**config.mk**
```make
export PLATFORM = asap7
export DESIGN_NAME = timer_bridge_intc
export DESIGN_NICKNAME = d
export VERILOG_FILES = /design/src/rtl/bridge_pkg.sv /design/src/rtl/intc_core.sv /design/src/rtl/timer_bridge_intc.sv
export SDC_FILE = /design/constraint.sdc
export NUM_CORES = 1
export LEC_CHECK = 0
export BUFFER_PORTS_ARGS = -buffer_cell BUFx2_ASAP7_75t_R
export CORE_ASPECT_RATIO = 1.5
export CORE_UTILIZATION = 41
export CORNER = BC
export CTS_CLUSTER_SIZE = 20
export DETAILED_ROUTE_END_ITERATION = 6
export PLACE_DENSITY_LB_ADDON = 0.08
export SYNTH_ARGS = -nofsm -noshare
export SYNTH_HDL_FRONTEND = slang
export SYNTH_SLANG_ARGS = --single-unit
```
**constraint.sdc**
```tcl
# times in ps, capacitances in fF
create_clock -name clk -period 300 [get_ports clk]
set_clock_uncertainty 5 [all_clocks]
set_input_delay 60 -clock clk [delete_from_list [all_inputs] [get_ports clk]]
set_output_delay 60 -clock clk [all_outputs]
set_load 2 [all_outputs]
```
**src/rtl/bridge_pkg.sv**
```systemverilog
// Shared constants for the timer bridge and its interrupt controller.
//   - Default base addresses of the timer0, timer1 and interrupt-controller
//     windows. Each window is 16 bytes.
//   - Word offsets of the interrupt-controller registers.
//   - Interrupt line count and the line indices used by the timers.
//   - lowest_id(): priority encoder that returns the index of the lowest set
//     bit, or ID_NONE when no bit is set.
package bridge_pkg;

   localparam logic [31:0] T0_BASE_ADDR = 32'h0000_7F00;
   localparam logic [31:0] T1_BASE_ADDR = 32'h0000_7F10;
   localparam logic [31:0] IC_BASE_ADDR = 32'h0000_7F20;

   localparam int NIRQ = 6;

   localparam logic [1:0] OFF_MASK = 2'd0;
   localparam logic [1:0] OFF_PEND = 2'd1;
   localparam logic [1:0] OFF_ID   = 2'd2;

   localparam int IRQ_T0 = 0;
   localparam int IRQ_T1 = 1;

   localparam logic [31:0] ID_NONE = 32'hFFFF_FFFF;

   // The scan runs from the top bit down, so the last hit is the lowest
   // set bit. That bit has the highest priority.
   function automatic logic [31:0] lowest_id(input logic [NIRQ-1:0] v);
      logic [31:0] id;
      id = ID_NONE;
      for (int i = NIRQ - 1; i >= 0; i--) begin
         if (v[i]) id = 32'(i);
      end
      return id;
   endfunction

endpackage

```
**src/rtl/intc_core.sv**
```systemverilog
// Interrupt controller core.
// Edge-detects the raw request lines into sticky pending bits, masks them,
// and serves the MASK/PEND/ID register reads.
// Ports:
//   clk, reset - clock; asynchronous active-high reset
//   wr_en      - register write strobe; the bus has already decoded an IC hit
//   off        - register word offset (PrAddr[3:2])
//   wd         - write data
//   irq        - raw request lines
//   rd         - read data for the register selected by off (combinational)
//   hwint      - PEND & MASK. Both operands come straight from flops.
module intc_core
   import bridge_pkg::*;
(
   input  logic            clk,
   input  logic            reset,
   input  logic            wr_en,
   input  logic [1:0]      off,
   input  logic [31:0]     wd,
   input  logic [NIRQ-1:0] irq,
   output logic [31:0]     rd,
   output logic [NIRQ-1:0] hwint
);

   logic [NIRQ-1:0] mask_q;
   logic [NIRQ-1:0] pend_q;
   logic [NIRQ-1:0] irq_q;
   logic [NIRQ-1:0] rise;
   logic [NIRQ-1:0] clr;
   logic [NIRQ-1:0] active;

   assign rise   = irq & ~irq_q;
   assign clr    = (wr_en && off == OFF_PEND) ? wd[NIRQ-1:0] : '0;
   assign active = pend_q & mask_q;
   assign hwint  = active;

   // OR-ing in rise after the clear means a new edge wins over a
   // write-1-to-clear in the same cycle. Because irq_q tracks the line, a
   // level that is held high rises only once.
   always_ff @(posedge clk or posedge reset) begin
      if (reset) begin
         mask_q <= '0;
         pend_q <= '0;
         irq_q  <= '0;
      end else begin
         irq_q  <= irq;
         pend_q <= (pend_q & ~clr) | rise;
         if (wr_en && off == OFF_MASK) mask_q <= wd[NIRQ-1:0];
      end
   end

   always_comb begin
      rd = '0;
      case (off)
         OFF_MASK: rd[NIRQ-1:0] = mask_q;
         OFF_PEND: rd[NIRQ-1:0] = pend_q;
         OFF_ID:   rd = lowest_id(active);
         default:  rd = '0;
      endcase
   end

endmodule

```
**src/rtl/timer_bridge_intc.sv**
```systemverilog
// System bridge between the CPU MEM-stage bus and two timers, with an
// integrated interrupt controller.
// Ports:
//   clk, reset         - clock; asynchronous active-high reset
//   PrAddr/PrWD/PrWE   - CPU byte address, write data and write enable
//   PrRD               - read data, combinational from PrAddr
//   PrErr              - high when PrAddr hits no window
//   DEV_Addr/DEV_WD    - word offset and write data forwarded to both timers
//   DEV_WE             - per-timer write strobe
//   DEV_RD0/DEV_RD1    - timer read data
//   IRQ                - raw requests {ext[3:0], timer1, timer0}
//   HWInt              - masked pending interrupts to CP0
// This level only decodes and muxes; all state lives in intc_core.
module timer_bridge_intc
   import bridge_pkg::*;
#(
   parameter logic [31:0] T0_BASE = T0_BASE_ADDR,
   parameter logic [31:0] T1_BASE = T1_BASE_ADDR,
   parameter logic [31:0] IC_BASE = IC_BASE_ADDR
) (
   input  logic            clk,
   input  logic            reset,
   input  logic [31:0]     PrAddr,
   input  logic [31:0]     PrWD,
   input  logic            PrWE,
   output logic [31:0]     PrRD,
   output logic            PrErr,
   output logic [1:0]      DEV_Addr,
   output logic [31:0]     DEV_WD,
   output logic [1:0]      DEV_WE,
   input  logic [31:0]     DEV_RD0,
   input  logic [31:0]     DEV_RD1,
   input  logic [NIRQ-1:0] IRQ,
   output logic [NIRQ-1:0] HWInt
);

   logic        hit_t0;
   logic        hit_t1;
   logic        hit_ic;
   logic [31:0] ic_rd;

   // Each window is 16 bytes, so the match uses the address bits above the
   // window offset.
   assign hit_t0 = (PrAddr[31:4] == T0_BASE[31:4]);
   assign hit_t1 = (PrAddr[31:4] == T1_BASE[31:4]);
   assign hit_ic = (PrAddr[31:4] == IC_BASE[31:4]);

   assign PrErr    = ~(hit_t0 | hit_t1 | hit_ic);
   assign DEV_Addr = PrAddr[3:2];
   assign DEV_WD   = PrWD;
   assign DEV_WE   = {PrWE & hit_t1, PrWE & hit_t0};

   always_comb begin
      PrRD = '0;
      if (hit_t0)      PrRD = DEV_RD0;
      else if (hit_t1) PrRD = DEV_RD1;
      else if (hit_ic) PrRD = ic_rd;
   end

   intc_core u_intc (
      .clk   (clk),
      .reset (reset),
      .wr_en (PrWE & hit_ic),
      .off   (PrAddr[3:2]),
      .wd    (PrWD),
      .irq   (IRQ),
      .rd    (ic_rd),
      .hwint (HWInt)
   );

endmodule

```
### After elaboration in Yosys (flattened, before gate mapping)

Index checks and enable logic that the tools add are counted.

| word-level totals | value |
|---|---|
| logic and storage cells | 35 |
| bits of input ports | 137 |
| output and inout port bits | 75 |
| register bits after elaboration | 18 |

| cells by class | value |
|---|---|
| equal/unequal tests | 5 |
| multiplexer cells | 12 |
| reduce and logical (&&, ||, !) cells | 3 |
| bitwise logic cells | 12 |

Operators by type and width:

| kind | number |
|---|---|
| 32-bit two-way mux | 9 |
| 28-bit by 11-bit equality test with 1-bit output (second input constant) | 3 |
| 26-bit two-way mux | 1 |
| 6-bit bitwise AND | 3 |
| 6-bit case mux with 3 select lines | 1 |
| 6-bit NOT | 2 |
| 6-bit two-way mux | 1 |
| 6-bit OR | 1 |
| 1-bit bitwise AND | 3 |
| 2-bit by 1-bit equality test with 1-bit output (second input constant) | 1 |
| 2-bit equality test (second input constant) | 1 |
| 1-bit logical AND | 2 |
| 2-bit logical NOT | 1 |
| 1-bit OR | 2 |
| 1-bit NOT | 1 |

### Logic depth before layout (Yosys ltp)

Gate-level depths: netlist of run 1.

| depth | value |
|---|---|
| depth after elaboration | 11 |
| mapped depth | 6 |

### Modules after synthesis

A second synthesis of run 1 with hierarchy kept.

| second synthesis, totals | value |
|---|---|
| cells, all modules | 327 |
| area, all modules | 35.254 µm² |

Modules (own cells, without submodules):

| module | instances | area an instance (µm²) | cells each | sequential area each (µm²) |
|---|---|---|---|---|
| timer_bridge_intc | 1 | 18.998 | 202 | 0.000 |
| intc_core | 1 | 16.257 | 125 | 6.823 |

### Least setup slack after synthesis of run 1

Ideal clock, no wire load.

| timing path | value |
|---|---|
| kind | input port to output port |
| start | input port PrAddr[7] |
| end | output port PrRD[10] |
| path buffers | 1 |
| required time | 235.0 ps |
| stages on the path | 6 |
| path slack | 14.0 ps |
| arrival time | 221.0 ps |
| cells stage by stage | OR4x1 OR5x1 OR5x2 NOR2x2 BUFx2 AO21x1 |

| between the ends | value |
|---|---|
| longest elaborated chain between the ends | 4 |

Ends and longest elaborated chain:

| what | line | RTL |
|---|---|---|
| start: declaration | timer_bridge_intc.sv:23 | `input logic [31:0] PrAddr,` |
| 28-bit by 11-bit equality test with 1-bit output | timer_bridge_intc.sv:46 | `assign hit_ic = (PrAddr[31:4] == IC_BASE[31:4]);` |
| 32-bit two-way mux | timer_bridge_intc.sv:57 | `else if (hit_ic) PrRD = ic_rd;` |
| 32-bit two-way mux | timer_bridge_intc.sv:56 | `else if (hit_t1) PrRD = DEV_RD1;` |
| 32-bit two-way mux * | timer_bridge_intc.sv:55 | `if (hit_t0) PrRD = DEV_RD0;` |
| end: declaration | timer_bridge_intc.sv:26 | `output logic [31:0] PrRD,` |

Every way passes the cells marked *; elsewhere a longest branch is shown, timed or not.

### Worst setup path after layout of run 1

| timing path | value |
|---|---|
| start | input port PrAddr[27] |
| end | output port PrRD[20] |

The elaborated chain is that of the path after synthesis.

==> results of run 1 <==
-- kinds of logic (layout without fill, tap and decap cells) --
family,after synthesis,count (layout),synth area share
compound gates,98,98,0.337
buf+inv,76,205,0.160
flops,18,18,0.224
other cells,1,18,0.00144
simple gates,90,90,0.278
-- metrics by stage --
step	total power, W	instance area [um2]	setup slack [ps]
finish	0.000217	43.7	4.93
global route	0.000223	43.7	-1.52
CTS	0.000217	43.0	0.375
detailed placement	0.000163	42.6	-7.55
global placement	0.000162	42.6	-7.26
floorplan	0.000133	31.2	14.0
-- worst min-delay path by stage --
stage               cells past startpoint             from          endpoint  slack [ps]
finish                                  1           IRQ[2]   u_intc.irq_q[2]          19
global route                            1           IRQ[2]   u_intc.irq_q[2]          17
CTS                                     1           IRQ[2]   u_intc.irq_q[2]          19
detailed placement                      1  u_intc.irq_q[1]  u_intc.pend_q[1]          37
global placement                        1  u_intc.irq_q[3]  u_intc.pend_q[3]          36
floorplan                               1  u_intc.irq_q[3]  u_intc.pend_q[3]          35
-- flip-flops by register name (all words and copies together), names as in the netlist --
register,cells
u_intc.irq_q,6
u_intc.mask_q,6
u_intc.pend_q,6
-- metal layers --
layer / global-route usage / vias to the layer above / wire (um)
M1: - / 1224 / -
M7: 0 / - / 0
M3: 0.182 / 230 / 390
M6: 0.00532 / 0 / 2
M2: 0.175 / 1502 / 275
M4: 0.0393 / 123 / 128
M5: 0.0643 / 14 / 105
-- layout make-up --
class	count	area, um2
Clock buffer	4	0.394
Fill cell	472	27.8
Inverter	26	1.14
Multi-Input combinational cell	188	18.9
Sequential cell	18	6.82
Tap cell	76	2.22
Tie cell	18	0.787
Timing Repair Buffer	175	13.5
-- Yosys cell counts, types with 3 or more instances --
| cell type | number |
|---|---|
| AOI211x1 | 6 |
| DFFASRHQNx1 | 18 |
| AND5x1 | 3 |
| NAND2x1 | 11 |
| OR5x1 | 4 |
| OR4x1 | 12 |
| AO22x2 | 6 |
| OR3x1 | 4 |
| AO21x1 | 59 |
| AND2x2 | 33 |
| AND3x1 | 3 |
| OR2x2 | 3 |
| INVx1 | 26 |
| OA22x2 | 6 |
| BUFx2 | 49 |
| NOR2x1 | 12 |
| OA21x2 | 15 |
-- timing repair --
item / 4_1_cts / 5_1_grt
setup endpoints to repair: 30 / 32
pin swaps: 2 / 5
setup buffers: 0 / 2
gates resized for setup: 0 / 17
endpoints found under the hold margin: 0 / 0
-- power by group through the flow --
stage	Combinational [W]	Sequential, W	Clock (W)
final	0.0000842	0.0000768	0.0000556
after global routing	0.0000882	0.0000769	0.0000583
after CTS	0.0000836	0.0000768	0.0000564
after detailed placement	0.0000834	0.0000792	0
after global placement	0.0000826	0.0000792	0
after floorplan	0.0000539	0.0000791	0
-- worst max-delay path: stages --
cell and delay (ps):
BUFx2 11, OR4x1 31, OR3x1 25, OR5x2 41, NOR2x2 11, BUFx3 20
AO21x1 14, BUFx2 15
==> run metrics, run 1 <==
worst r2r src=u_intc.mask_q[4]; Num CTS Buffers=3; Die ar.=113 um2; PortBufs=157; Max-slew headroom=0.668; most frequent cells in the layout=BUFx2, AO21x1, AND2x2; hpwl dp=roughly 760 um; NetSw=approximately 0.000064 W; routability cong.=between 0.5 and 0.6; Root Driver=BUFx2; Power Dens Cells=approximately 5000 nW/um2; CTS tree=done; Max-cap violations=0; Residual DRC=0; largest net degree at the start of global routing=37; initial core utilization=0.426; final setup fails=0; Clk network pwr share=0.257; Hold Crit Class=in -> reg; Hold Buf Count CTS=0; share of cells above drive strength 1=0.573; fin nets=between 500 and 600; CTS max path bufs=2; most common cell after layout, fill and taps aside=BUFx2; Cell Int Power=around 0.00015 W; hold_ws=slightly below 20 ps; GRT Overall Usage=0.0939; Die Span Y=12.6 um; Critical Path Source Type=input pin; Yosys top cell area share=0.224; global-route wire length before repair=1380 um; worst-path maximum fanout=9; top cells by area, synth=DFFASRHQNx1, AO21x1, BUFx2; core box area=71.5 um2; Mapped Cells=283; fin cells=between 500 and 600; sequential power share=0.355; Seq cells post-synth=18; Finished Core Util=0.611; share of power burned in combinational logic=0.389; Reg2Reg Depth=2; crit end category=output pin; fin crit period=around 300 ps; CP Data Required Time=~240 ps; Leak=29.0 nW; WL/cell=around 1.8 um; Cell Area, Synth=approximately 30 um2; vias after detailed routing=3093; Max Slew Vio Count=0; CP Launch Point=PrAddr[27]; number of global-route vias before repair=3110; fmax=3390 MHz; DRT iter0 DRCs=34; r2r endpoint=u_intc.mask_q[4]; GR Overflow Total=0; Final TNS setup=0 ps; remaining antenna violation count after routing=0; n_diodes=0; Syn Area/Cell=between 0.1 and 0.15 um2; crit path to=PrRD[20]; clock slew at reported path FFs=22 ps; clock latency on the worst-skew pair=~32 ps; Peak VDD IR=between 1000 and 1500 uV; ys flop type=DFFASRHQNx1; sequential area share after synthesis=0.224; Pre-Repair DR Iteration Count=4; vias per cell=around 6.1; clk sinks=18; synthesis warning total=1; Crit path arrival time=230 ps; RSZ-0062 raised after global routing=yes; CP Class=in -> out; R2R setup slack=between 150 and 200 ps; switch share=0.294; drt total wl=903 um; H-tree depth=1; placed cell count=~500; I/O pin count=around 210; crit share post-route=0.984; DIE WIDTH=between 9 and 10 um; Area Growth Syn to Fin=43.6%; final hold vios=0; Async SR Flop Fraction=1.00; Rows=38; Worst Tran Pin Value=106 ps; outcome=finished clean; cell taking the most area after synthesis=DFFASRHQNx1; post-synthesis cell type count=27
Power figures use the tool's default switching activity.
==> inputs of run 2 (changes only) <==
Settings changed: ABC_AREA from default to 1, CORE_UTILIZATION 41 to 42, SETUP_SLACK_MARGIN from default to 5.0.
==> run 2 against run 1 <==
Compared with the run above:
- non-clock buffer count is 15 higher
- first-iteration DRC count is 68% lower
- global-route usage is 1.0 points lower
- hold slack hardly changed
- maximum frequency grew 2.4%
- total power down 13%
- final cell count increased by 5.0%
- via count fell by 2.1%
- critical path depth rose by 5
- sequential power barely moved
- critical path type unchanged
- largest cell class unchanged
- highest routed layer unchanged
==> run metrics, run 2 <==
remaining antenna violation count after routing=0 (unchanged); Max-slew headroom=0.651 (-0.0173); Area Growth Syn to Fin=43.9%; outcome=finished clean; Final TNS setup=0 ps (unchanged); RSZ-0062 raised after global routing=yes; routability cong.=0.526 (+0.42%); CP cell instances=BUFx2 > INVx1 > NAND2x1 > NOR2x1 > NAND2x2 > NOR2x1 > NAND2x2 > INVx4 > NAND2x2 > BUFx6f > BUFx3 > OAI21x1 > BUFx2; crit share post-route=0.961 (-0.0228); Cell Area, Synth=33.0 um2 (+8.4%); clock slew at reported path FFs=22 ps (about the same); critical path's slowest cell=BUFx6f; ys flop type=DFFASRHQNx1; PortBufs=157 (unchanged); CP peak stage delay=19 ps (-22 ps); clk sinks=18 (unchanged); sequential area share after synthesis=0.207 (-0.0173); Max Slew Vio Count=0 (unchanged); number of global-route vias before repair=2912 (-6.4%); Rows=39 (+2.6%); clock latency on the worst-skew pair=33 ps (about the same); GR Overflow Total=0 (unchanged); crit end category=output pin; Residual DRC=0 (unchanged); final setup fails=0 (unchanged); total power=0.000188 W (-13%); Die ar.=119 um2 (+4.7%); final hold vios=0 (unchanged); I/O pin count=212 (unchanged); fin nets=591 (+4.2%); hold_ws=19.2 ps (-0.0124 ps); core box area=75.6 um2 (+5.8%); H-tree depth=1 (unchanged); largest net degree at the start of global routing=21 (-43%); CP Data Required Time=235 ps (about the same); grt peak-use layer=M2; Leak=32.1 nW (+11%); Layout fillers=479 (+1.5%); Num CTS Buffers=3 (unchanged); Mapped Cells=286 (+1.1%); fmax=3470 MHz (+2.4%); Register Area=6.82 um2 (unchanged); most frequent cells in the layout=BUFx2, INVx1, OAI21x1; Crit path arrival time=223 ps (-7 ps); post-synthesis cell type count=25 (-7.4%); DRT iter0 DRCs=11 (-68%); initial core utilization=0.436 (+0.0104); cell mode on critical path=NAND2x2; M4 usage=0.0259 (-0.0135); most common cell after layout, fill and taps aside=BUFx2; hpwl dp=717 um (-6.0%); R2R setup slack=198 ps (+7 ps); largest registers=u_intc.irq_q: 6 flops, u_intc.mask_q: 6 flops, u_intc.pend_q: 6 flops; Pre-Repair DR Iteration Count=2 (-2); GR Util M2=0.182 (+0.00757); Yosys top cell area share=0.207 (-0.0173); GRT Overall Usage=0.0835 (-0.0104); Worst Tran Pin Value=112 ps (+5.55 ps); CTS tree=done; WL/cell=1.57 um (-12%); n_diodes=0 (unchanged); vias per cell=5.71 (-6.8%); global-route wire length before repair=1310 um (-5.1%); drt total wl=831 um (-8.0%); fin crit period=288 ps (-6.85 ps); Peak VDD IR=1000 uV (-1.1%); Hold Crit Class=in -> reg; synthesis warning total=1 (unchanged); top cells by area, synth=DFFASRHQNx1, OAI21x1, AOI21x1; Hold Buf Count CTS=0 (unchanged); CTS max path bufs=2 (unchanged); vias after detailed routing=3027 (-2.1%); Root Driver=BUFx2; Die Span Y=12.9 um (+2.4%); Seq cells post-synth=18 (unchanged); Max-cap violations=0 (unchanged); Critical Path Source Type=input pin; worst-path maximum fanout=9 (unchanged); share of cells above drive strength 1=0.485 (-0.0889); DIE WIDTH=9.24 um (+2.2%); CP Class=in -> out; area of the multi-input gates=20.6 um2 (+9.0%); Syn Area/Cell=0.115 um2 (+7.3%); synth cell count leaders=INVx1, OAI21x1, BUFx2; M3 usage=0.155 (-0.0263); cell taking the most area after synthesis=DFFASRHQNx1; Async SR Flop Fraction=1.00 (unchanged); Power Dens Cells=3950 nW/um2 (-20%)
## run 2: final timing paths
check                                   end  cells after the start             start
min in group asynchronous   u_intc.irq_q[5]                      2             reset
hold reg to reg            u_intc.pend_q[3]                      2   u_intc.irq_q[3]
hold / removal              u_intc.irq_q[2]                      1            IRQ[2]
setup reg to reg           u_intc.mask_q[3]                      2  u_intc.mask_q[3]
max in group asynchronous  u_intc.pend_q[4]                      2             reset
setup / recovery                    PrRD[9]                     13        PrAddr[15]
## run 2: report_power, final
part / switching, W / internal (W) / leakage (nW)
sequential: 0.000000729 / 0.0000764 / 2.28
clock: 0.0000260 / 0.0000137 / 0.130
combinational: 0.0000363 / 0.0000346 / 29.7
total: 0.0000630 / 0.000125 / 32.1
## run 2: stage by stage
stage          setup WS, ps  instances  utilization  cell area [um2]
2_1_floorplan          35.0        303            -             33.7
3_3_place_gp           12.2        506        0.597             45.2
3_5_place_dp           11.0        506        0.597             45.2
4_1_cts                7.14        514        0.606             45.8
5_1_grt                4.25        530        0.628             47.5
6_report               11.8        530        0.628             47.5
## run 2: worst max-delay path, delay by kind of cell
| family | cells | cell delay [ps] |
|---|---|---|
| AND/OR/NAND/NOR | 6 | 76 |
| buffers and inverters | 6 | 76 |
| AO/OA/AOI/OAI | 1 | 7 |
## run 2: kinds of logic after synthesis
logic type,after synthesis,share of synthesized area
AOI/OAI and AO/OA,88,0.309
buffers and inverters,86,0.172
DFF,18,0.207
other,1,0.00133
and+or+nand+nor,93,0.311
## run 2: timing repair
action | CTS | global route
gates cloned | 0 | 0
gates resized for setup | 0 | 1
pin swaps | 0 | 2
endpoints found under the setup margin | 26 | 27
setup buffers | 5 | 16
## run 2: cell type report
type	instances	share of cell area
clock buffer	3	0.00461
inverter	42	0.0408
multi-input combinational	181	0.433
sequential	18	0.144
tap	78	0.0479
tie	18	0.0166
timing repair buffer	190	0.313
## run 2: metal layers
| metal | vias up | wire (um) |
|---|---|---|
| M4 | 101 | 87 |
| M1 | 1192 | - |
| M7 | - | 0 |
| M2 | 1504 | 296 |
| M6 | 0 | 5 |
| M5 | 28 | 82 |
| M3 | 202 | 359 |
==> inputs of run 3 (changes only) <==
Settings changed: CTS_BUF_LIST from default to BUFx16f_ASAP7_75t_R, RECOVER_POWER from default to 50.
==> run 3 against run 2 <==
Compared with the run above:
- setup slack got worse by 0.31 ps
- sequential power rose by 2%
- sequential share of layout area fell by 0.11 points
- register-to-register slack barely moved
- critical endpoint unchanged
- combinational power barely moved
- final area rose by 0.74%
- sequential cell count did not move
- clock power rose to 3.1 times the previous value
- largest cell class unchanged
==> run metrics, run 3 (synthesis gave the netlist of run 2 again) <==
WL/cell=1.55 um (-1.1%); Clk network pwr share=0.456 (+0.244); clk sinks=18 (unchanged); fin nets=588 (-0.51%); clock latency on the worst-skew pair=28 ps (-5 ps); share of power burned in combinational logic=0.259 (-0.119); final hold vios=0 (unchanged); fmax=3470 MHz (-0.11%); outcome=finished clean; GR Overflow Total=0 (unchanged); Residual DRC=0 (unchanged); largest registers=u_intc.irq_q: 6 flops, u_intc.mask_q: 6 flops, u_intc.pend_q: 6 flops; DRT iter0 DRCs=7 (-4); Area after DPL=45.2 um2 (unchanged); DIE WIDTH=9.24 um (unchanged); Max Slew Vio Count=0 (unchanged); Leak=32.5 nW (+1.3%); Cell Int Power=0.000204 W (+63%); drt total wl=817 um (-1.7%); initial core utilization=0.436 (unchanged); PortBufs=157 (unchanged); CP Class=in -> out; hpwl dp=717 um (unchanged); routability cong.=0.526 (unchanged); most common cell after layout, fill and taps aside=BUFx2; area of the multi-input gates=20.4 um2 (-0.64%); worst r2r src=u_intc.mask_q[1]; Hold Crit Start=IRQ[2]; Num CTS Buffers=3 (unchanged); RSZ-0062 raised after global routing=yes; most frequent cells in the layout=BUFx2, INVx1, OAI21x1; NetSw=0.0000711 W (+13%); sequential power share=0.285 (-0.126); Hold Buf Count CTS=0 (unchanged); Rows=39 (unchanged); vias after detailed routing=2983 (-1.5%); Die ar.=119 um2 (unchanged); Register Area=6.82 um2 (unchanged); share of cells above drive strength 1=0.479 (-0.00567); clock slew at reported path FFs=8 ps (-14 ps); Peak VDD IR=2600 uV (+160%); fin crit period=289 ps (+0.305 ps); M3 routed WL=349 um (-2.8%); worst-path maximum fanout=9 (unchanged); Layout fillers=471 (-1.7%); Final TNS setup=0 ps (unchanged); core box area=75.6 um2 (unchanged); global-route wire length before repair=1310 um (-0.38%); n_diodes=0 (unchanged); Critical Path Source Type=input pin; number of global-route vias before repair=2889 (-0.79%); Area Growth Syn to Fin=45.0%; Power Dens Cells=5740 nW/um2 (+45%); WL M4=88 um (+1.1%); crit end category=output pin; crit share post-route=0.962 (+0.00102); largest net degree at the start of global routing=21 (unchanged); remaining antenna violation count after routing=0 (unchanged); switch share=0.259 (-0.0770); vias per cell=5.66 (-0.89%); final setup fails=0 (unchanged); Die Span Y=12.9 um (unchanged); DRT M2 WL=291 um (-1.7%); CTS tree=done; CP Data Required Time=235 ps (about the same); GRT Overall Usage=0.0834 (-0.000119); H-tree depth=1 (unchanged); Root Driver=BUFx16f; CTS max path bufs=2 (unchanged); post-route cell area=47.8 um2 (+0.74%); Crit path arrival time=224 ps (about the same); Worst Tran Pin Value=111 ps (-0.782 ps); Hold Crit Class=in -> reg; I/O pin count=212 (unchanged); Max-slew headroom=0.654 (+0.00245); CP Launch Point=PrAddr[15]; Pre-Repair DR Iteration Count=2 (unchanged); Max-cap violations=0 (unchanged)
==> run 3: through the flow <==
step	cells	power (W)	utilization	hold slack, ps	worst slack, ps
2_1_floorplan	303	0.000121	-	34.2	35.0
3_3_place_gp	506	0.000150	0.597	35.5	12.2
3_5_place_dp	506	0.000150	0.597	35.7	11.0
4_1_cts	509	0.000276	0.610	26.9	9.23
5_1_grt	527	0.000283	0.632	26.4	4.14
6_report	527	0.000275	0.632	26.9	11.5
==> run 3: what timing repair did <==
item / 4_1_cts / 5_1_grt
endpoints found under the setup margin: 0 / 27
hold endpoints to repair: 0 / 0
gates resized for setup: 0 / 0
setup buffers: 0 / 18
==> run 3: power groups by stage <==
stage	combinational (W)	sequential, W	clock, W
3_5_place_dp	0.0000709	0.0000795	0
5_1_grt	0.0000746	0.0000784	0.000130
4_1_cts	0.0000712	0.0000784	0.000127
2_1_floorplan	0.0000416	0.0000793	0
3_3_place_gp	0.0000703	0.0000795	0
6_report	0.0000711	0.0000783	0.000125
==> run 3: worst max-delay path, cell delays in order <==
cell	delay, ps
BUFx2	10
INVx1	6
NAND2x1	8
NOR2x1	11
NAND2x2	14
NOR2x1	13
NAND2x2	17
INVx4	7
NAND2x2	13
BUFx6f	19
BUFx3	17
OAI21x1	7
BUFx2	16
==> run 3: worst paths after layout <==
path / end / slack (ps) / cells after the start
worst max register to register: u_intc.mask_q[1] / 198 / 2
min in group asynchronous: u_intc.pend_q[3] / 52 / 2
worst max-delay path: PrRD[9] / 11 / 13
worst min register to register: u_intc.pend_q[3] / 36 / 2
worst min-delay path: u_intc.irq_q[2] / 27 / 1
max in group asynchronous: u_intc.mask_q[4] / 219 / 2
==> run 3: layout make-up <==
cell class | count | area share
clock buffer | 3 | 0.0201
inverter | 42 | 0.0405
multi-input combinational | 181 | 0.427
sequential | 18 | 0.143
tap | 78 | 0.0476
tie | 18 | 0.0165
timing repair buffer | 187 | 0.305
==> run 3: metal layers <==
layer	global-route usage	vias up	share of wire
M1	-	1187	-
M2	0.183	1468	0.36
M3	0.151	197	0.43
M4	0.0286	103	0.11
M5	0.0445	28	0.10
M6	0.00743	0	0.0061
M7	0	-	0
